File: src/rtl/thermo_spi_rx_master_pkg.sv
`default_nettype none
// +----------------------------------------------------------------------+
// | thermo_spi_pkg                                                       |
// | Shared types and helpers for the thermocouple SPI receive master.   |
// | Revision: 1.0                                                        |
// +----------------------------------------------------------------------+
package thermo_spi_pkg;

  typedef enum logic [1:0] {
    IDLE  = 2'd0,
    SETUP = 2'd1,
    SHIFT = 2'd2,
    HOLD  = 2'd3
  } spi_state_t;

  localparam int TC_FRAME_BITS = 32;

  // Width of a counter running 0..max_count-1, never narrower than one bit.
  function automatic int cnt_width(input int max_count);
    return (max_count > 1) ? $clog2(max_count) : 1;
  endfunction

endpackage
`default_nettype wire

File: src/rtl/thermo_spi_rx_master_clk_div.sv
`default_nettype none
// +----------------------------------------------------------------------+
// | spi_clk_div                                                          |
// | Generates idle-low sclk and strobes marking the edges it toggles on. |
// | Revision: 1.0                                                        |
// +----------------------------------------------------------------------+
module spi_clk_div
  import thermo_spi_pkg::*;
#(
  parameter int CLK_DIV = 2
) (
  input  logic clk,
  input  logic rst,
  input  logic en,
  output logic rise_tick,
  output logic fall_tick,
  output logic sclk
);

  localparam int               c_div_w    = cnt_width(CLK_DIV);
  localparam logic [c_div_w-1:0] c_div_last = c_div_w'(CLK_DIV - 1);

  logic [c_div_w-1:0] r_div_cnt;
  logic               r_sclk;
  logic               w_terminal;

  // Strobes are true on the clk edge that toggles sclk, so the caller acts in step with it.
  assign w_terminal = en && (r_div_cnt == c_div_last);
  assign rise_tick  = w_terminal && !r_sclk;
  assign fall_tick  = w_terminal && r_sclk;
  assign sclk       = r_sclk;

  always_ff @(posedge clk or negedge rst) begin
    if (!rst) begin
      r_div_cnt <= '0;
      r_sclk    <= 1'b0;
    end else if (!en) begin
      r_div_cnt <= '0;
      r_sclk    <= 1'b0;
    end else if (w_terminal) begin
      r_div_cnt <= '0;
      r_sclk    <= ~r_sclk;
    end else begin
      r_div_cnt <= r_div_cnt + 1'b1;
    end
  end

endmodule
`default_nettype wire

File: src/rtl/thermo_spi_rx_master.sv
`default_nettype none
// +----------------------------------------------------------------------+
// | thermo_spi_rx_master                                                 |
// | Mode-0 receive-only SPI master reading one converter frame per req.  |
// | Revision: 1.0                                                        |
// +----------------------------------------------------------------------+
module thermo_spi_rx_master
  import thermo_spi_pkg::*;
#(
  parameter int FRAME_BITS = TC_FRAME_BITS,
  parameter int CLK_DIV    = 2,
  parameter int CS_SETUP   = 1,
  parameter int CS_HOLD    = 1
) (
  input  logic                  clk,
  input  logic                  rst,
  input  logic                  spi_ena,
  input  logic                  miso,
  output logic                  sclk,
  output logic                  cs_n,
  output logic                  spi_not_busy,
  output logic [FRAME_BITS-1:0] spi_rx_data,
  output logic                  frame_done
);

  localparam int c_bit_w     = $clog2(FRAME_BITS + 1);
  localparam int c_phase_max = (CS_SETUP > CS_HOLD) ? CS_SETUP : CS_HOLD;
  localparam int c_phase_w   = cnt_width(c_phase_max);

  localparam logic [c_bit_w-1:0]   c_bits       = c_bit_w'(FRAME_BITS);
  localparam logic [c_phase_w-1:0] c_setup_last = c_phase_w'(CS_SETUP - 1);
  localparam logic [c_phase_w-1:0] c_hold_last  = c_phase_w'(CS_HOLD - 1);

  spi_state_t            r_state;
  logic [c_phase_w-1:0]  r_phase_cnt;
  logic [c_bit_w-1:0]    r_bit_cnt;
  logic [FRAME_BITS-1:0] r_shift;
  logic [FRAME_BITS-1:0] r_rx_data;
  logic                  r_cs_n;
  logic                  r_not_busy;
  logic                  r_frame_done;

  logic                  w_div_en;
  logic                  w_rise;
  logic                  w_fall;
  logic [FRAME_BITS-1:0] w_shift_next;

  assign w_div_en = (r_state == SHIFT);

  spi_clk_div #(
    .CLK_DIV (CLK_DIV)
  ) u_clk_div (
    .clk       (clk),
    .rst       (rst),
    .en        (w_div_en),
    .rise_tick (w_rise),
    .fall_tick (w_fall),
    .sclk      (sclk)
  );

  generate
    if (FRAME_BITS == 1) begin : g_shift_single
      assign w_shift_next = miso;
    end else begin : g_shift_multi
      assign w_shift_next = {r_shift[FRAME_BITS-2:0], miso};
    end
  endgenerate

  always_ff @(posedge clk or negedge rst) begin
    if (!rst) begin
      r_state      <= IDLE;
      r_phase_cnt  <= '0;
      r_bit_cnt    <= '0;
      r_shift      <= '0;
      r_rx_data    <= '0;
      r_cs_n       <= 1'b1;
      r_not_busy   <= 1'b1;
      r_frame_done <= 1'b0;
    end else begin
      r_frame_done <= 1'b0;
      case (r_state)
        IDLE: begin
          r_phase_cnt <= '0;
          r_bit_cnt   <= '0;
          if (spi_ena) begin
            r_state    <= SETUP;
            r_cs_n     <= 1'b0;
            r_not_busy <= 1'b0;
            r_shift    <= '0;
          end
        end
        SETUP: begin
          if (r_phase_cnt == c_setup_last) begin
            r_phase_cnt <= '0;
            r_state     <= SHIFT;
          end else begin
            r_phase_cnt <= r_phase_cnt + 1'b1;
          end
        end
        SHIFT: begin
          if (w_rise) begin
            r_shift   <= w_shift_next;
            r_bit_cnt <= r_bit_cnt + 1'b1;
          end
          // The last bit was sampled on the preceding rise; leave once sclk is back low.
          if (w_fall && (r_bit_cnt == c_bits)) begin
            r_state <= HOLD;
          end
        end
        HOLD: begin
          if (r_phase_cnt == c_hold_last) begin
            r_phase_cnt  <= '0;
            r_rx_data    <= r_shift;
            r_cs_n       <= 1'b1;
            r_not_busy   <= 1'b1;
            r_frame_done <= 1'b1;
            r_state      <= IDLE;
          end else begin
            r_phase_cnt <= r_phase_cnt + 1'b1;
          end
        end
      endcase
    end
  end

  assign cs_n         = r_cs_n;
  assign spi_not_busy = r_not_busy;
  assign spi_rx_data  = r_rx_data;
  assign frame_done   = r_frame_done;

endmodule
`default_nettype wire

File: config.mk
export PLATFORM = ihp-sg13g2
export DESIGN_NAME = thermo_spi_rx_master
export DESIGN_NICKNAME = d
export VERILOG_FILES = /design/src/rtl/thermo_spi_rx_master_pkg.sv /design/src/rtl/thermo_spi_rx_master_clk_div.sv /design/src/rtl/thermo_spi_rx_master.sv
export SDC_FILE = /design/constraint.sdc
export NUM_CORES = 1
export LEC_CHECK = 0
export ABC_AREA = 1
export BUFFER_PORTS_ARGS = -buffer_cell sg13g2_buf_2
export CORE_MARGIN = 18
export CORE_UTILIZATION = 29
export DETAILED_ROUTE_END_ITERATION = 10
export PLACE_DENSITY = 0.54
export SYNTH_ARGS = -nofsm -noshare
export SYNTH_HDL_FRONTEND = slang
export SYNTH_SLANG_ARGS = --single-unit
File: constraint.sdc
create_clock -name clk -period 1.1 [get_ports clk]
set_input_delay 0.055 -clock clk [delete_from_list [all_inputs] [get_ports clk]]
set_output_delay 0.055 -clock clk [all_outputs]
set_load 0.05 [all_outputs]
File: ihp-sg13g2_excerpts/config.mk
# Excerpt of ihp-sg13g2/config.mk
# A value set with ?= is a default, which the design's own settings replace.
export DONT_USE_CELLS += \
sg13g2_lgcp_1 \
sg13g2_sighold \
sg13g2_slgcp_1 \
sg13g2_dfrbp_2
export MIN_ROUTING_LAYER    ?= Metal2
export MAX_ROUTING_LAYER    ?= Metal5
File: ihp-sg13g2_excerpts/tech.lef
# Excerpt of ihp-sg13g2/lef/sg13g2_tech.lef
LAYER Metal2
  TYPE ROUTING ;
  DIRECTION VERTICAL ;
  PITCH 0.48 ;
  WIDTH 0.20 ;
END Metal2
LAYER Metal3
  TYPE ROUTING ;
  DIRECTION HORIZONTAL ;
  PITCH 0.42 ;
  WIDTH 0.20 ;
END Metal3
LAYER Metal4
  TYPE ROUTING ;
  DIRECTION VERTICAL ;
  PITCH 0.48 ;
  WIDTH 0.20 ;
END Metal4
LAYER Metal5
  TYPE ROUTING ;
  DIRECTION HORIZONTAL ;
  PITCH 0.42 ;
  WIDTH 0.20 ;
END Metal5
# Excerpt of ihp-sg13g2/lef/sg13g2_stdcell.lef
SITE CoreSite
  CLASS CORE ;
  SIZE 0.48 BY 3.78 ;
END CoreSite
File: ihp-sg13g2_excerpts/setRC.tcl
# Excerpt of ihp-sg13g2/setRC.tcl
# kohm/um and pF/um, for estimates until the routed wires are extracted.
set_layer_rc -layer Metal2 -resistance 2.53519E-03 -capacitance 1.69121E-04
set_layer_rc -layer Metal3 -resistance 1.54329E-03 -capacitance 1.82832E-04
set_layer_rc -layer Metal4 -resistance 6.31424E-04 -capacitance 1.66454E-04
set_layer_rc -layer Metal5 -resistance 6.84051E-04 -capacitance 8.57431E-05
set_wire_rc -signal -resistance 2.07259E-03 -capacitance 1.73072E-04
set_wire_rc -clock -resistance 2.48603E-03 -capacitance 1.44812E-04
File: ihp-sg13g2_excerpts/cells.lib
/* Excerpt of the cell library that the flow read, with its values unchanged. It holds, for a
   selection of cell families, the type with the most instances after synthesis of run 1. Some cells
   of the worst setup path after synthesis of run 1 are included. Delay tables are given for some
   arcs of that path, cut to the rows and columns near its slews and loads. Other cells, attributes
   and tables are omitted. */
/* ihp-sg13g2/lib/sg13g2_stdcell_typ_1p20V_25C.lib */
library (sg13g2_stdcell_typ_1p20V_25C) {
  delay_model : table_lookup;
  capacitive_load_unit (1,pf);
  leakage_power_unit : "1pW";
  time_unit : "1ns";
  voltage_unit : "1V";
  nom_temperature : 25;
  nom_voltage : 1.2;
  operating_conditions (sg13g2_stdcell_typ_1p20V_25C) {
    process : 1;
    temperature : 25;
    voltage : 1.2;
  }
  lu_table_template (TIMING_DELAY_7x7ds1) {
    variable_1 : input_net_transition;
    variable_2 : total_output_net_capacitance;
  }
  cell (sg13g2_buf_16) {
    area : 45.36;
    pin (X) {
      direction : "output";
      function : "A";
      timing () {
        related_pin : "A";
        timing_sense : positive_unate;
        timing_type : combinational;
        cell_rise (TIMING_DELAY_7x7ds1) {
          index_1 ("0.0186, 0.0966");
          index_2 ("0.001, 0.3744");
          values ( \
            "0.0559696, 0.129942", \
            "0.09361, 0.168776" \
          );
        }
      }
    }
    pin (A) {
      direction : "input";
      capacitance : 0.0170499;
    }
  }
  cell (sg13g2_dfrbpq_1) {
    area : 48.9888;
    cell_leakage_power : 510.516;
    pin (Q) {
      direction : "output";
      function : "IQ";
      timing () {
        related_pin : "CLK";
        timing_sense : non_unate;
        timing_type : rising_edge;
        cell_rise (TIMING_DELAY_7x7ds1) {
          index_1 ("0.0186, 0.0966, 0.174");
          index_2 ("0.0234, 0.039, 0.0648, 0.108");
          values ( \
            "0.221556, 0.264872, 0.336742, 0.456284", \
            "0.259702, 0.303134, 0.374646, 0.494267", \
            "0.28525, 0.328671, 0.400172, 0.519756" \
          );
        }
      }
    }
    pin (CLK) {
      direction : "input";
      capacitance : 0.00276968;
    }
    pin (D) {
      direction : "input";
      capacitance : 0.00141962;
    }
    pin (RESET_B) {
      direction : "input";
      capacitance : 0.00508666;
    }
    ff (IQ,IQN) {
      clear : "RESET_B'";
      clocked_on : "CLK";
      next_state : "D";
    }
  }
  cell (sg13g2_inv_1) {
    area : 5.4432;
    pin (Y) {
      direction : "output";
      function : "!(A)";
      timing () {
        related_pin : "A";
        timing_sense : negative_unate;
        timing_type : combinational;
        cell_fall (TIMING_DELAY_7x7ds1) {
          index_1 ("0.174, 0.3294");
          index_2 ("0.001, 0.0234, 0.039");
          values ( \
            "0.0504068, 0.151895, 0.196172", \
            "0.0639681, 0.20284, 0.259958" \
          );
        }
      }
    }
    pin (A) {
      direction : "input";
      capacitance : 0.00286745;
    }
  }
  cell (sg13g2_inv_8) {
    area : 18.144;
    pin (Y) {
      direction : "output";
      function : "!(A)";
      timing () {
        related_pin : "A";
        timing_sense : negative_unate;
        timing_type : combinational;
        cell_rise (TIMING_DELAY_7x7ds1) {
          index_1 ("0.0966, 0.174, 0.3294");
          index_2 ("0.001, 0.1872, 0.312");
          values ( \
            "0.0300496, 0.127015, 0.172225", \
            "0.0366033, 0.160663, 0.211124", \
            "0.0441293, 0.212411, 0.276005" \
          );
        }
      }
    }
    pin (A) {
      direction : "input";
      capacitance : 0.0224507;
    }
  }
  cell (sg13g2_mux2_1) {
    area : 18.144;
    cell_leakage_power : 246.339;
    pin (X) {
      direction : "output";
      function : "(!S*A0)+(S*A1)";
    }
    pin (A0) {
      direction : "input";
      capacitance : 0.00278055;
    }
    pin (A1) {
      direction : "input";
      capacitance : 0.00288461;
    }
    pin (S) {
      direction : "input";
      capacitance : 0.00505031;
    }
  }
  cell (sg13g2_nand2_1) {
    area : 7.2576;
    cell_leakage_power : 81.2456;
    pin (Y) {
      direction : "output";
      function : "!(A*B)";
      timing () {
        related_pin : "B";
        timing_sense : negative_unate;
        timing_type : combinational;
        cell_rise (TIMING_DELAY_7x7ds1) {
          index_1 ("0.0186, 0.0966, 0.174");
          index_2 ("0.001, 0.0234");
          values ( \
            "0.0264791, 0.090237", \
            "0.0522366, 0.133473", \
            "0.0659379, 0.1681" \
          );
        }
      }
    }
    pin (A) {
      direction : "input";
      capacitance : 0.00288593;
    }
    pin (B) {
      direction : "input";
      capacitance : 0.00297812;
    }
  }
  cell (sg13g2_nand2_2) {
    area : 10.8864;
    pin (Y) {
      direction : "output";
      function : "!(A*B)";
      timing () {
        related_pin : "A";
        timing_sense : negative_unate;
        timing_type : combinational;
        cell_fall (TIMING_DELAY_7x7ds1) {
          index_1 ("0.0186, 0.0966");
          index_2 ("0.001, 0.0468, 0.078, 0.1296");
          values ( \
            "0.027759, 0.128487, 0.194985, 0.3049", \
            "0.0486642, 0.169885, 0.237191, 0.347275" \
          );
        }
      }
    }
    pin (A) {
      direction : "input";
      capacitance : 0.00559162;
    }
    pin (B) {
      direction : "input";
      capacitance : 0.00571313;
    }
  }
  cell (sg13g2_nand2b_2) {
    area : 14.5152;
    pin (Y) {
      direction : "output";
      function : "!(!A_N*B)";
      timing () {
        related_pin : "A_N";
        timing_sense : positive_unate;
        timing_type : combinational;
        cell_rise (TIMING_DELAY_7x7ds1) {
          index_1 ("0.0186, 0.0966");
          index_2 ("0.001, 0.0468");
          values ( \
            "0.0679004, 0.13623", \
            "0.107314, 0.176272" \
          );
        }
      }
    }
    pin (A_N) {
      direction : "input";
      capacitance : 0.00219968;
    }
    pin (B) {
      direction : "input";
      capacitance : 0.00561566;
    }
  }
}
Yosys cells after proc, flatten, opt, wreduce, memory -nomap -nowiden
Cells that the tools add are included.
{"block": "classes", "addsub": 3, "mul": 0, "div": 0, "order_cmp": 0, "eq_ne": 10, "n_shift": 0, "muxes": 21, "bitwise": 2, "reduce_logical": 15}
{"cell": "two-way mux 32 bit", "count": 2}
{"cell": "case mux 32 bit (2 select lines)", "count": 1}
{"cell": "inequality test 2 bit, second input constant", "count": 6}
{"cell": "case mux 6 bit (2 select lines)", "count": 1}
{"cell": "two-way mux 1 bit", "count": 9}
{"cell": "two-way mux 2 bit", "count": 4}
{"cell": "case mux 2 bit (4 select lines)", "count": 1}
{"cell": "adder 6 x 1 -> 6 bit, second input constant", "count": 1}
{"cell": "== test 6 bit, second input constant", "count": 1}
{"cell": "two-way mux 6 bit", "count": 1}
{"cell": "AND reduction 3 bit", "count": 2}
{"cell": "nonzero test 2 bit", "count": 3}
{"cell": "== test 2 bit, second input constant", "count": 2}
{"cell": "logical AND 1 bit", "count": 4}
{"cell": "case mux 1 bit (2 select lines)", "count": 2}
{"cell": "AND reduction 2 bit", "count": 2}
{"cell": "AND reduction 4 bit", "count": 1}
{"cell": "adder 1 bit, second input constant", "count": 2}
{"cell": "== test 2 x 1 -> 1 bit, second input constant", "count": 1}
{"cell": "logical NOT 2 bit", "count": 1}
{"cell": "inverter 1 bit", "count": 2}
{"cell": "OR reduction 2 bit", "count": 1}
{"cell": "logical NOT 1 bit", "count": 1}
{"block": "totals", "regBits": 77, "latch_bits": 0, "ramBits": 0, "mem_bits_ro": 0, "output_inout_bits": 36, "elab_cells": 60, "memories": 0}

Longest topological paths before layout
Gate-level depths: netlist of run 1.
{"block": "logic_depth", "word_depth": 6, "ltp_mapped": 9}

Modules after synthesis
Synthesis of run 1 repeated with hierarchy kept, for this count alone.
{"block": "hier_totals", "hier_cells": 310, "area_unflattened_um2": 5844.2}
{"mod": "thermo_spi_rx_master", "instances": 1, "cells_each": 299, "area_per_inst_um2": 5668.2, "seq_area_each_um2": 3625.2}
{"mod": "spi_clk_div", "instances": 1, "cells_each": 11, "area_per_inst_um2": 176.0, "seq_area_each_um2": 98.0}

Worst setup path before layout of run 1
Ideal clock, no wire load.
{"block": "synth_path", "path_type": "register to register", "startpoint": "register u_clk_div.r_sclk (netlist: u_clk_div.sclk)", "endpoint": "register r_shift[10]", "arrival_ns": 0.918, "t_required_ns": 0.983, "path_slack_ns": 0.065, "path_stages_with_launch": 9, "period_less_slack_ns": 1.035, "cell_sequence": "dfrbpq_1 inv_1 nand2_2 nand2b_2 nand2_2 inv_8 buf_16 nand2_2 nand2_1"}
{"block": "synth_between", "elab_chain_cells": 4}
{"item": "start: declaration", "line_no": "thermo_spi_rx_master_clk_div.sv:24", "rtl": "logic r_sclk;"}
{"item": "start signal: assignment", "line_no": "thermo_spi_rx_master_clk_div.sv:42", "rtl": "r_sclk <= ~r_sclk;"}
{"item": "logical NOT 1 bit", "line_no": "thermo_spi_rx_master_clk_div.sv:29", "rtl": "assign rise_tick = w_terminal && !r_sclk;"}
{"item": "logical AND 1 bit", "line_no": "thermo_spi_rx_master_clk_div.sv:29"}
{"item": "inequality test 2 bit (no line)"}
{"item": "AND reduction 3 bit (no line)"}
{"item": "end signal: assignment", "line_no": "thermo_spi_rx_master.sv:102", "rtl": "r_shift <= w_shift_next;"}
{"item": "end: declaration", "line_no": "thermo_spi_rx_master.sv:37", "rtl": "logic [FRAME_BITS-1:0] r_shift;"}
No other way between the ends.
A chain may end at the register's enable or synchronous reset.

Worst setup path in the final report of run 1
{"block": "layout_path", "startpoint": "register u_clk_div.r_sclk (netlist: u_clk_div.sclk)", "endpoint": "register r_shift[25]"}
The elaborated chain is that of the path after synthesis.

Cells and area after synthesis of run 1, for the excerpt's cell types
{"cell_type": "dfrbpq_1", "count": 76, "total_area_um2": 3723.1}
{"cell_type": "nand2_1", "count": 46, "total_area_um2": 333.8}
{"cell_type": "mux2_1", "count": 32, "total_area_um2": 580.6}
{"cell_type": "nand2_2", "count": 32, "total_area_um2": 348.4}
{"cell_type": "inv_1", "count": 13, "total_area_um2": 70.8}
{"cell_type": "buf_16", "count": 3, "total_area_um2": 136.1}
{"cell_type": "inv_8", "count": 1, "total_area_um2": 18.1}
{"cell_type": "nand2b_2", "count": 1, "total_area_um2": 14.5}
{"cell_type": "other types (14)", "count": 71, "total_area_um2": 687.6}
{"cell_type": "total", "count": 275, "total_area_um2": 5913.1}

Worst setup path after synthesis of run 1, arc by arc
Ideal clock, no wire load.
{"block": "synth_launch", "path_type": "register to register", "launch_clock_arrival_ns": 0.0000}
{"cell_type": "dfrbpq_1", "pins": "CLK->Q", "edges": "rise->rise", "input_transition_ns": 0.0000, "fanout": 3, "load_cap_pF": 0.0560, "cell_delay_ns": 0.3033, "out_arrival_ns": 0.3033}
{"cell_type": "inv_1", "pins": "A->Y", "edges": "rise->fall", "input_transition_ns": 0.2339, "fanout": 2, "load_cap_pF": 0.0088, "cell_delay_ns": 0.0959, "out_arrival_ns": 0.3991}
{"cell_type": "nand2_2", "pins": "A->Y", "edges": "fall->rise", "input_transition_ns": 0.0704, "fanout": 3, "load_cap_pF": 0.0082, "cell_delay_ns": 0.0457, "out_arrival_ns": 0.4448}
{"cell_type": "nand2b_2", "pins": "A_N->Y", "edges": "rise->rise", "input_transition_ns": 0.0367, "fanout": 3, "load_cap_pF": 0.0121, "cell_delay_ns": 0.0936, "out_arrival_ns": 0.5384}
{"cell_type": "nand2_2", "pins": "A->Y", "edges": "rise->fall", "input_transition_ns": 0.0428, "fanout": 6, "load_cap_pF": 0.0530, "cell_delay_ns": 0.1546, "out_arrival_ns": 0.6930}
{"cell_type": "inv_8", "pins": "A->Y", "edges": "fall->rise", "input_transition_ns": 0.1649, "fanout": 5, "load_cap_pF": 0.0579, "cell_delay_ns": 0.0727, "out_arrival_ns": 0.7657}
{"cell_type": "buf_16", "pins": "A->X", "edges": "rise->rise", "input_transition_ns": 0.0600, "fanout": 10, "load_cap_pF": 0.0568, "cell_delay_ns": 0.0871, "out_arrival_ns": 0.8529}
{"cell_type": "nand2_2", "pins": "A->Y", "edges": "rise->fall", "input_transition_ns": 0.0298, "fanout": 1, "load_cap_pF": 0.0029, "cell_delay_ns": 0.0350, "out_arrival_ns": 0.8878}
{"cell_type": "nand2_1", "pins": "B->Y", "edges": "fall->rise", "input_transition_ns": 0.0256, "fanout": 1, "load_cap_pF": 0.0014, "cell_delay_ns": 0.0300, "out_arrival_ns": 0.9178}
{"block": "synth_path_end", "arrival_ns": 0.9178, "t_required_ns": 0.9829, "path_slack_ns": 0.0651}

==> results of run 1 <==
metal layers:
| layer | share of wire, % | routed length [um] |
|---|---|---|
| Metal4 | 1.1 | 101 |
| Metal3 | 47 | 4256 |
| Metal5 | 0 | 0 |
| Metal2 | 52 | 4674 |
registers in the layout, indices dropped and copies added, names as in the netlist:
signal,flops
r_bit_cnt,6
frame_done,1
u_clk_div.r_div_cnt,1
spi_rx_data,32
u_clk_div.sclk,1
spi_not_busy,1
r_shift,32
r_state,2
area by class of cell:
| class | instances | area share [%] |
|---|---|---|
| Multi-Input combinational cell | 170 | 25.37 |
| Timing Repair Buffer | 81 | 10.29 |
| Clock buffer | 17 | 10.50 |
| Sequential cell | 76 | 52.19 |
| Inverter | 15 | 1.347 |
| Clock inverter | 4 | 0.3050 |
report_power, final:
part | switching, W | total [W] | internal (W)
Clock | 0.000891 | 0.00307 | 0.00218
Sequential | 0.000127 | 0.00428 | 0.00416
Combinational | 0.00113 | 0.00177 | 0.000647
synth_stat cells:
master    count
dfrbpq_1     76
nand2_1      46
nand3_1      34
mux2_1       32
nand2_2      32
inv_1        13
nor2_1        7
a21oi_1       4
buf_1         4
buf_8         4
nor3_1        4
o21ai_1       4
buf_16        3
buf_2         3
a22oi_1       2
inv_2         1
inv_8         1
nand2b_1      1
nand2b_2      1
nand4_1       1
nor2_2        1
nor2b_1       1
stage by stage:
stage	instance area (um^2)	total power, W	setup WS [ps]	std cells	utilization [%]
4_1_cts	7109	0.009152	36.39	363	35.77
2_1_floorplan	5913	0.005866	65.08	275	-
3_3_place_gp	6305	0.006030	110.8	340	31.73
5_1_grt	7138	0.009500	9.689	363	35.92
6_report	7138	0.009129	94.56	363	35.92
3_5_place_dp	6305	0.006045	38.43	340	31.73
worst paths after layout:
kind	endpoint	slack, ps	cells after the start	start
worst max-delay path	r_shift[25]	90	8	u_clk_div.sclk
worst min-delay path	u_clk_div.r_div_cnt	40	1	rst
worst max register to register	r_shift[25]	90	8	u_clk_div.sclk
worst min register to register	r_bit_cnt[4]	290	2	r_bit_cnt[4]
max in group asynchronous	spi_rx_data[11]	680	3	rst
min in group clk	r_bit_cnt[4]	290	2	r_bit_cnt[4]
kinds of logic (layout without fill, tap and decap cells):
group           Yosys count  in the layout  synth area share (%)
compound gates           10             10                 1.594
buf+inv                  29            117                 6.474
flops                    76             76                 62.96
mux                      32             32                 9.819
simple gates            128            128                 19.15
timing repair:
item,4_1_cts,5_1_grt
setup endpoints to repair,0,29
hold buffers,2,0
hold endpoints to repair,3,0
resized for setup,0,9
==> results.txt, run 1 <==
GRT Total Usage = 4.150%
Max Cap Viol = 0
Leakage = 845.1 nW
Synth top area share = 62.96%
Synthesized flop and latch total = 76
CTS Buf Count = 17
Routed Antenna Nets = 0
Most Used Layer, Global Route = Metal2
Initial DRC Count = 64
CTS root buffer = buf_8
Status = complete, but fails checks
Most Frequent Cell on Critical Path = nand2_2
P&R area growth vs syn = 20.71%
Post-Synthesis Net Count = 279
Die width = 178.8 um
Worst-path clk slew = 30 ps
Largest area contributor in the netlist = dfrbpq_1
# diodes = 0
Starting Density = 29.76%
Ys Warns = 1
Crit path DAT = 1180 ps
First-pass GRT wire length = 14.57 mm
Max Buffers Root-to-Sink = 2
Fill cells = 1233
Routing usage on Metal4 = 0%
CTS tree = built
Post-synthesis sequential area ratio = 62.96%
Register area = 3725 um^2
Worst Tran Pin Value = 235.1 ps
Max FO, Critical Path = 8
Fmax achieved = 994.6 MHz
GR Overflow Total = 0
Hpwl dp = 6.747 mm
Layout cell share with drive strength beyond 1 = 30.03%
Largest net degree at the start of global routing = 17
Mapped Cells = 275
Worst Setup Path Type = flop to flop
Ranking of synthesized cells by area = dfrbpq_1 63%, mux2_1 9.8%, nand2_2 5.9%
Commonest non-fill, non-tap cells in the layout = 75 x dfrbpq_1, 50 x buf_2, 46 x nand2_1
Crit start category = flop
Row count = 37
Failing checks = fanout limit
Tmin final = 1005 ps
Final setup TNS = 0 ps
Critical-path top delay cell = dfrbpq_1
Die area = 31970 um^2
Crit path buffers/inverters = 3
Pins over their fanout limit = 1
CP required = 1270 ps
Commonest non-fill, non-tap cell in the layout = dfrbpq_1
Num Clock Sinks = 76
H-tree levels = 4
Drt drc = 0
Die Y = 178.8 um
Synthesized area = 5913 um^2
Family with the most delay on the worst path = simple AND/OR/NAND/NOR gates
Via count = 2111
Final setup viols = 0
Clk_skew = 5.196 ps
Hold crit path type = input port to asynchronous set/reset pin
RePlAce Congestion = 0.4795
Wire per inst = 24.88 um
Library cells used by synthesis = 22
Pwr dens = 1279 nW/um^2
Area occupied by multi-input gates = 1811 um^2
Antenna violations before repair = 0
Headroom to the max-slew limit = 90.63%
Final Cycle Share = 91.40%
Io pins = 40
Layout Nets = 365
Via/cell ratio = 5.815
Hold_ws = 37.37 ps
IO buf count = 39
Final WL = 9.032 mm
Final Max Slew Viols = 0
Setup Buffers After CTS = 0
GR Util Metal3 = 7.083%
Peak supply drop = 9.602 mV
GR Util Metal2 = 9.787%
Critical path, cell by cell = inv_1 -> nand2_2 -> nand2b_2 -> nand2_2 -> inv_8 -> buf_1 -> nand2_2 -> nand2_1
Tapcells = 0
Vias in the first global route = 2287
Avg Synthesized Cell Area = 21.50 um^2
Skew-Pair Late Insertion Delay = 290 ps
Hold Fails Final Rpt = 0
Worst path max stage delay = 190 ps
Drt first pass iters = 4
Worst Setup End Kind = flop
RSZ-0062 raised after global routing = false
Core region area = 19870 um^2
(Power assumes the default switching activity.)
==> inputs of run 2 (changes only) <==
Settings changed: ABC_AREA 1 to 0.
==> run 2 against run 1 <==
Against the previous run: clock power hardly changed; highest routed layer unchanged; setup slack better by 4.2 ps; via count is 13% lower; the flow still finishes with violations (fanout limit); largest power group unchanged; power is 25% lower; cell area is 0.56% higher; largest cell class unchanged; worst hold slack better by 8.2 ps; critical path depth is 3 lower; synthesized cell count is 14% lower; first-iteration DRC count is 14% higher.
==> results.txt, run 2 <==
Largest area contributor in the netlist = dfrbpq_1 (unchanged)
Wire per inst = 26.74 um (was 24.88 um)
Clock power share = 44.6% (was 33.7%)
RSZ-0062 raised after global routing = false (unchanged)
Worst Tran Pin Value = 225.9 ps (was 235.1 ps)
Headroom to the max-slew limit = 90.99% (was 90.63%)
Reg-to-reg critical path endpoint = r_shift[0] (was r_shift[25])
Tmin final = 1001 ps (was 1005 ps)
Largest net degree at the start of global routing = 17 (unchanged)
Max Cap Viol = 0 (unchanged)
Pwr dens = 957.9 nW/um^2 (was 1279 nW/um^2)
Vias in the first global route = 2158 (was 2287)
Avg Synthesized Cell Area = 24.80 um^2 (was 21.50 um^2)
Synth top area share = 63.33% (was 62.96%)
Drt drc = 0 (unchanged)
P&R area growth vs syn = 22.10% (was 20.71%)
Initial DRC Count = 73 (was 64)
RePlAce Congestion = 0.4741 (was 0.4795)
WL Metal3 = 3.973 mm (was 4.256 mm)
Via/cell ratio = 5.802 (was 5.815)
Final WS setup = 98.79 ps (was 94.56 ps)
CTS root buffer = buf_8 (unchanged)
DRT Metal2 WL = 4.512 mm (was 4.674 mm)
Layout cell share with drive strength beyond 1 = 24.21% (was 30.03%)
IO buf count = 39 (unchanged)
Fmax achieved = 998.8 MHz (was 994.6 MHz)
Setup WS pre-CTS = 86.62 ps (was 38.43 ps)
Max FO, Critical Path = 8 (unchanged)
Num Clock Sinks = 76 (unchanged)
CP endpoint = r_shift[0] (was r_shift[25])
Tapcells = 0 (unchanged)
Worst-path clk slew = 30 ps (about the same)
Commonest non-fill, non-tap cell in the layout = dfrbpq_1 (unchanged)
Layout Nets = 320 (was 365)
Worst Setup End Kind = flop (unchanged)
Switching pwr = 0.0009360 W (was 0.002144 W)
Hold crit path type = input port to flop (was input port to asynchronous set/reset pin)
Failing checks = fanout limit (unchanged)
Clk_skew = 4.908 ps (was 5.196 ps)
Crit start category = flop (unchanged)
Leakage = 845.6 nW (was 845.1 nW)
Finished Cell Area = 7178 um^2 (was 7138 um^2)
Post-synthesis sequential area ratio = 63.33% (was 62.96%)
Most frequent cell after synthesis = dfrbpq_1 (unchanged)
R2r setup slk = 100 ps (was 90 ps)
Die Y = 178.4 um (was 178.8 um)
Ranking of synthesized cells by area = dfrbpq_1 63%, mux2_1 19%, and2_1 5.6% (was dfrbpq_1 63%, mux2_1 9.8%, nand2_2 5.9%)
Top sig layer = Metal4 (unchanged)
Io pins = 40 (unchanged)
CTS tree = built (unchanged)
Worst Setup Path Type = flop to flop (unchanged)
Final setup viols = 0 (unchanged)
Drt first pass iters = 4 (unchanged)
First-pass GRT wire length = 14.02 mm (was 14.57 mm)
Max Buffers Root-to-Sink = 2 (unchanged)
Cell Int Power = 0.005939 W (was 0.006984 W)
Synthesized flop and latch total = 76 (unchanged)
GRT Total Usage = 4.015% (was 4.150%)
Worst setup path startpoint = u_clk_div.r_div_cnt (was u_clk_div.sclk)
Reg2reg start = u_clk_div.r_div_cnt (was u_clk_div.sclk)
Worst r2r path cells = 5 (was 8)
Hold Fails Final Rpt = 0 (unchanged)
Final Max Slew Viols = 0 (unchanged)
Ys Warns = 1 (unchanged)
Die width = 178.4 um (was 178.8 um)
Starting Density = 29.58% (was 29.76%)
Skew-Pair Late Insertion Delay = 290 ps (about the same)
Post-synth top cells = 76 x dfrbpq_1, 62 x mux2_1, 36 x and2_1 (was 76 x dfrbpq_1, 46 x nand2_1, 34 x nand3_1)
Peak supply drop = 4.828 mV (was 9.602 mV)
Hpwl dp = 6.357 mm (was 6.747 mm)
Library cells used by synthesis = 25 (was 22)
GR Overflow Total = 0 (unchanged)
Final setup TNS = 0 ps (unchanged)
Wire length on Metal4 = 17 um (was 101 um)
Top_reg_cell synth = dfrbpq_1 (unchanged)
Core region area = 19870 um^2 (unchanged)
Switching Fraction = 13.61% (was 23.49%)
Mapped Cells = 237 (was 275)
Final WL = 8.503 mm (was 9.032 mm)
# diodes = 0 (unchanged)
Via count = 1845 (was 2111)
Antenna violations before repair = 0 (unchanged)
Reg power frac = 54.3% (was 46.9%)
Post-Synthesis Net Count = 241 (was 279)
Pins over their fanout limit = 1 (unchanged)
Routed Antenna Nets = 0 (unchanged)
Die area = 31820 um^2 (was 31970 um^2)
CP required = 1270 ps (about the same)
Crit path DAT = 1170 ps (was 1180 ps)
Logic pwr share = 1.1% (was 19.4%)
Status = complete, but fails checks (unchanged)
Synthesized area = 5879 um^2 (was 5913 um^2)
Final Cycle Share = 91.02% (was 91.40%)
Row count = 37 (unchanged)
H-tree levels = 4 (unchanged)
Placed inst area = 6389 um^2 (was 6305 um^2)
CTS Buf Count = 17 (unchanged)
Commonest non-fill, non-tap cells in the layout = 76 x dfrbpq_1, 62 x mux2_1, 47 x buf_2 (was 75 x dfrbpq_1, 50 x buf_2, 46 x nand2_1)
[run 2: changes by cell type after synthesis, moves of 5 or more]
| cell | before | now |
|---|---|---|
| nand2_1 | 46 | 7 |
| and2_1 | 0 | 36 |
| nand2_2 | 32 | 0 |
| mux2_1 | 32 | 62 |
| nand3_1 | 34 | 5 |
| inv_1 | 13 | 3 |
| buf_4 | 0 | 6 |
| nor2_1 | 7 | 1 |
| or4_1 | 0 | 5 |
[run 2: critical path: stages, from the launching register on]
cell and delay, ps:
dfrbpq_1 230, nand3b_1 120, a21oi_2 130, buf_8 110, buf_1 110, mux2_2 190
[run 2: cell families (layout without fill, tap and decap cells)]
family                    after synthesis  in the layout  share of synthesized area [%]
AOI/OAI and AO/OA                      12             12                          2.068
xor gates and xnor gates                1              1                         0.2469
buffers and inverters                  18             99                          3.735
muxes                                  64             64                          19.81
and+or+nand+nor                        66             66                          10.80
DFF                                    76             76                          63.33
[run 2: worst min-delay path by stage]
stage | end | slack [ps] | start | cells after the start
2_1_floorplan | frame_done | 150 | rst | 0
3_3_place_gp | spi_not_busy | 270 | spi_ena | 3
3_5_place_dp | r_state[0] | 270 | spi_ena | 3
4_1_cts | r_shift[0] | 40 | miso | 3
5_1_grt | r_shift[0] | 40 | miso | 3
6_report | r_shift[0] | 50 | miso | 3
[run 2: power groups by stage]
stage	logic, W	registers, W	clock network (W)
2_1_floorplan	0.0000206	0.00377	0
3_3_place_gp	0.0000733	0.00377	0
3_5_place_dp	0.0000736	0.00377	0
4_1_cts	0.0000762	0.00374	0.00313
5_1_grt	0.0000825	0.00374	0.00324
6_report	0.0000733	0.00374	0.00307
[run 2: metal layers]
metal	vias up	GRT usage, %
Metal5	-	0
Metal4	0	0
Metal3	7	6.725
Metal2	795	9.634
Metal1	1043	-
[run 2: stage by stage]
step	hold slack (ps)	power, W	std cells	utilization [%]
floorplan	152.0	0.003786	237	-
global placement	265.1	0.003841	296	32.15
detailed placement	265.2	0.003841	296	32.15
CTS	36.36	0.006938	318	36.11
global route	44.23	0.007059	318	36.12
finish	45.56	0.006875	318	36.12
[run 2: what timing repair did]
action | 4_1_cts | 5_1_grt
endpoints found under the hold margin | 2 | 0
hold buffers | 1 | 0
setup buffers | 0 | 0
endpoints found under the setup margin | 0 | 1
gates resized for setup | 0 | 1
[run 2: area by class of cell]
class                   count  area, um^2
multi-input cells         143        1936
clock buffers              17       749.3
inverters                   3       16.33
clock inverters             4       21.77
fillers                  1230       12690
repair buffers             75       731.2
flip-flops and latches     76        3723
==> inputs of run 3 (changes only) <==
Settings changed: CORE_UTILIZATION 29 to 40, GPL_ROUTABILITY_DRIVEN set to 0, MAX_ROUTING_LAYER set to Metal4, PLACE_DENSITY 0.54 to 0.68.
==> run 3 against run 2 <==
Against the previous run: the run still ends with fanout limit unresolved; power shrank 18%; routed wire length fell by 4.3%; sequential share of layout area grew 2.7 points; critical path depth stayed put; non-clock buffer count grew 3; register-to-register slack hardly changed; final cell count up 0.94%; setup slack got worse by 0.72 ps; critical path type unchanged; largest cell class unchanged; largest power group unchanged.
==> results.txt, run 3 (synthesis results as in run 2) <==
WL Metal3 = 3.824 mm (was 3.973 mm)
Via count = 1861 (was 1845)
Via/cell ratio = 5.798 (was 5.802)
Hpwl dp = 6.060 mm (was 6.357 mm)
Die area = 24720 um^2 (was 31820 um^2)
IO buf count = 39 (unchanged)
Pwr dens = 821.8 nW/um^2 (was 957.9 nW/um^2)
Vias in the first global route = 2043 (was 2158)
Commonest non-fill, non-tap cell in the layout = dfrbpq_1 (unchanged)
Skew-Pair Late Insertion Delay = 330 ps (was 290 ps)
DRT Metal2 WL = 4.256 mm (was 4.512 mm)
Cell Int Power = 0.004859 W (was 0.005939 W)
CP required = 1310 ps (was 1270 ps)
Initial DRC Count = 101 (was 73)
Final WL = 8.134 mm (was 8.503 mm)
Peak supply drop = 15.81 mV (was 4.828 mV)
Drt drc = 0 (unchanged)
Max Buffers Root-to-Sink = 2 (unchanged)
Switching Fraction = 13.28% (was 13.61%)
Layout cell share with drive strength beyond 1 = 23.05% (was 24.21%)
CTS root buffer = buf_4 (was buf_8)
Final Cycle Share = 91.08% (was 91.02%)
Tapcells = 0 (unchanged)
Headroom to the max-slew limit = 91.19% (was 90.99%)
Failing checks = fanout limit (unchanged)
Antenna violations before repair = 0 (unchanged)
# diodes = 0 (unchanged)
Final setup viols = 0 (unchanged)
GR Overflow Total = 0 (unchanged)
Largest net degree at the start of global routing = 17 (unchanged)
Leakage = 505.9 nW (was 845.6 nW)
R2r setup slk = 100 ps (about the same)
Routed Antenna Nets = 0 (unchanged)
Final Max Slew Viols = 0 (unchanged)
Io pins = 40 (unchanged)
Max FO, Critical Path = 8 (unchanged)
Worst Tran Pin Value = 220.8 ps (was 225.9 ps)
Worst setup path startpoint = r_state[1] (was u_clk_div.r_div_cnt)
Post-Layout Cell Count = 321 (was 318)
Worst-path clk slew = 30 ps (about the same)
Clock power share = 32.0% (was 44.6%)
Max Cap Viol = 0 (unchanged)
Die width = 157.2 um (was 178.4 um)
Inst Count DP = 297 (was 296)
Fmax achieved = 998.1 MHz (was 998.8 MHz)
Clk_skew = 2.840 ps (was 4.908 ps)
Wire length on Metal4 = 52 um (was 17 um)
Hold crit path type = input port to flop (unchanged)
GRT Total Usage = 6.653% (was 4.015%)
Worst r2r path cells = 5 (unchanged)
Layout Nets = 323 (was 320)
RSZ-0062 raised after global routing = false (unchanged)
Core region area = 14170 um^2 (was 19870 um^2)
Wire per inst = 25.34 um (was 26.74 um)
Crit start category = flop (unchanged)
Final setup TNS = 0 ps (unchanged)
H-tree levels = 4 (unchanged)
Worst Setup End Kind = flop (unchanged)
Die Y = 157.2 um (was 178.4 um)
Pins over their fanout limit = 1 (unchanged)
Switching pwr = 0.0007439 W (was 0.0009360 W)
CP endpoint = r_shift[17] (was r_shift[0])
Reg power frac = 66.6% (was 54.3%)
Row count = 31 (was 37)
Reg2reg start = r_state[1] (was u_clk_div.r_div_cnt)
P&R area growth vs syn = 15.99% (was 22.10%)
Logic pwr share = 1.4% (was 1.1%)
CTS Buf Count = 17 (unchanged)
Worst Setup Path Type = flop to flop (unchanged)
Tmin final = 1002 ps (was 1001 ps)
Num Clock Sinks = 76 (unchanged)
Commonest non-fill, non-tap cells in the layout = 76 x dfrbpq_1, 62 x mux2_1, 49 x buf_2 (was 76 x dfrbpq_1, 62 x mux2_1, 47 x buf_2)
Status = complete, but fails checks (unchanged)
Starting Density = 41.47% (was 29.58%)
Crit path DAT = 1220 ps (was 1170 ps)
Drt first pass iters = 4 (unchanged)
First-pass GRT wire length = 13.13 mm (was 14.02 mm)
Reg-to-reg critical path endpoint = r_shift[17] (was r_shift[0])
CTS tree = built (unchanged)
Hold Fails Final Rpt = 0 (unchanged)
run 3: per-layer routing:
metal	vias up	track usage (%)	share of wire [%]
Metal4	0	0	0.64
Metal5	-	-	0
Metal2	805	11.12	52
Metal3	14	8.353	47
Metal1	1042	-	-
run 3: power by group through the flow:
stage | Sequential (W) | Combinational [W] | Clock [W]
global placement | 0.00377 | 0.0000705 | 0
floorplan | 0.00377 | 0.0000206 | 0
global route | 0.00373 | 0.0000858 | 0.00196
CTS | 0.00373 | 0.0000788 | 0.00184
finish | 0.00373 | 0.0000774 | 0.00180
detailed placement | 0.00377 | 0.0000714 | 0
run 3: metrics by stage:
step,area [um^2],power (W),util (%),hold WS [ps],setup slack (ps)
final,6819,0.005604,48.11,298.0,98.08
after global routing,6819,0.005772,48.11,297.0,10.91
after CTS,6811,0.005652,48.05,291.3,70.22
after detailed placement,6349,0.003839,44.79,259.0,70.21
after global placement,6349,0.003838,44.79,255.6,91.32
after floorplan,5879,0.003786,-,152.0,59.20
run 3: worst max-delay path, stage by stage, from the launching register on:
cell and delay (ps):
dfrbpq_1 220, nor2b_1 150, buf_2 150, buf_1 160
and2_1 130, mux2_1 90
run 3: how the worst min path moves through the flow:
stage / slack (ps) / cells past startpoint / startpoint / end
2_1_floorplan: 150 / 0 / rst / frame_done
3_3_place_gp: 260 / 3 / spi_ena / spi_not_busy
3_5_place_dp: 260 / 3 / spi_ena / spi_not_busy
4_1_cts: 290 / 4 / spi_ena / spi_not_busy
5_1_grt: 300 / 4 / spi_ena / spi_not_busy
6_report: 300 / 4 / spi_ena / spi_not_busy
run 3: cell type report:
class / count / area, um^2
fill: 786 / 7356
sequential: 76 / 3723
multi-input combinational: 143 / 1936
timing repair buffer: 78 / 729.4
clock buffer: 17 / 391.9
clock inverter: 4 / 21.77
inverter: 3 / 16.33
run 3: repair_timing:
item / in CTS / in global routing
hold buffers: 3 / 0
setup endpoints to repair: 0 / 9
setup buffers: 0 / 0
endpoints found under the hold margin: 6 / 0
resized for setup: 0 / 2
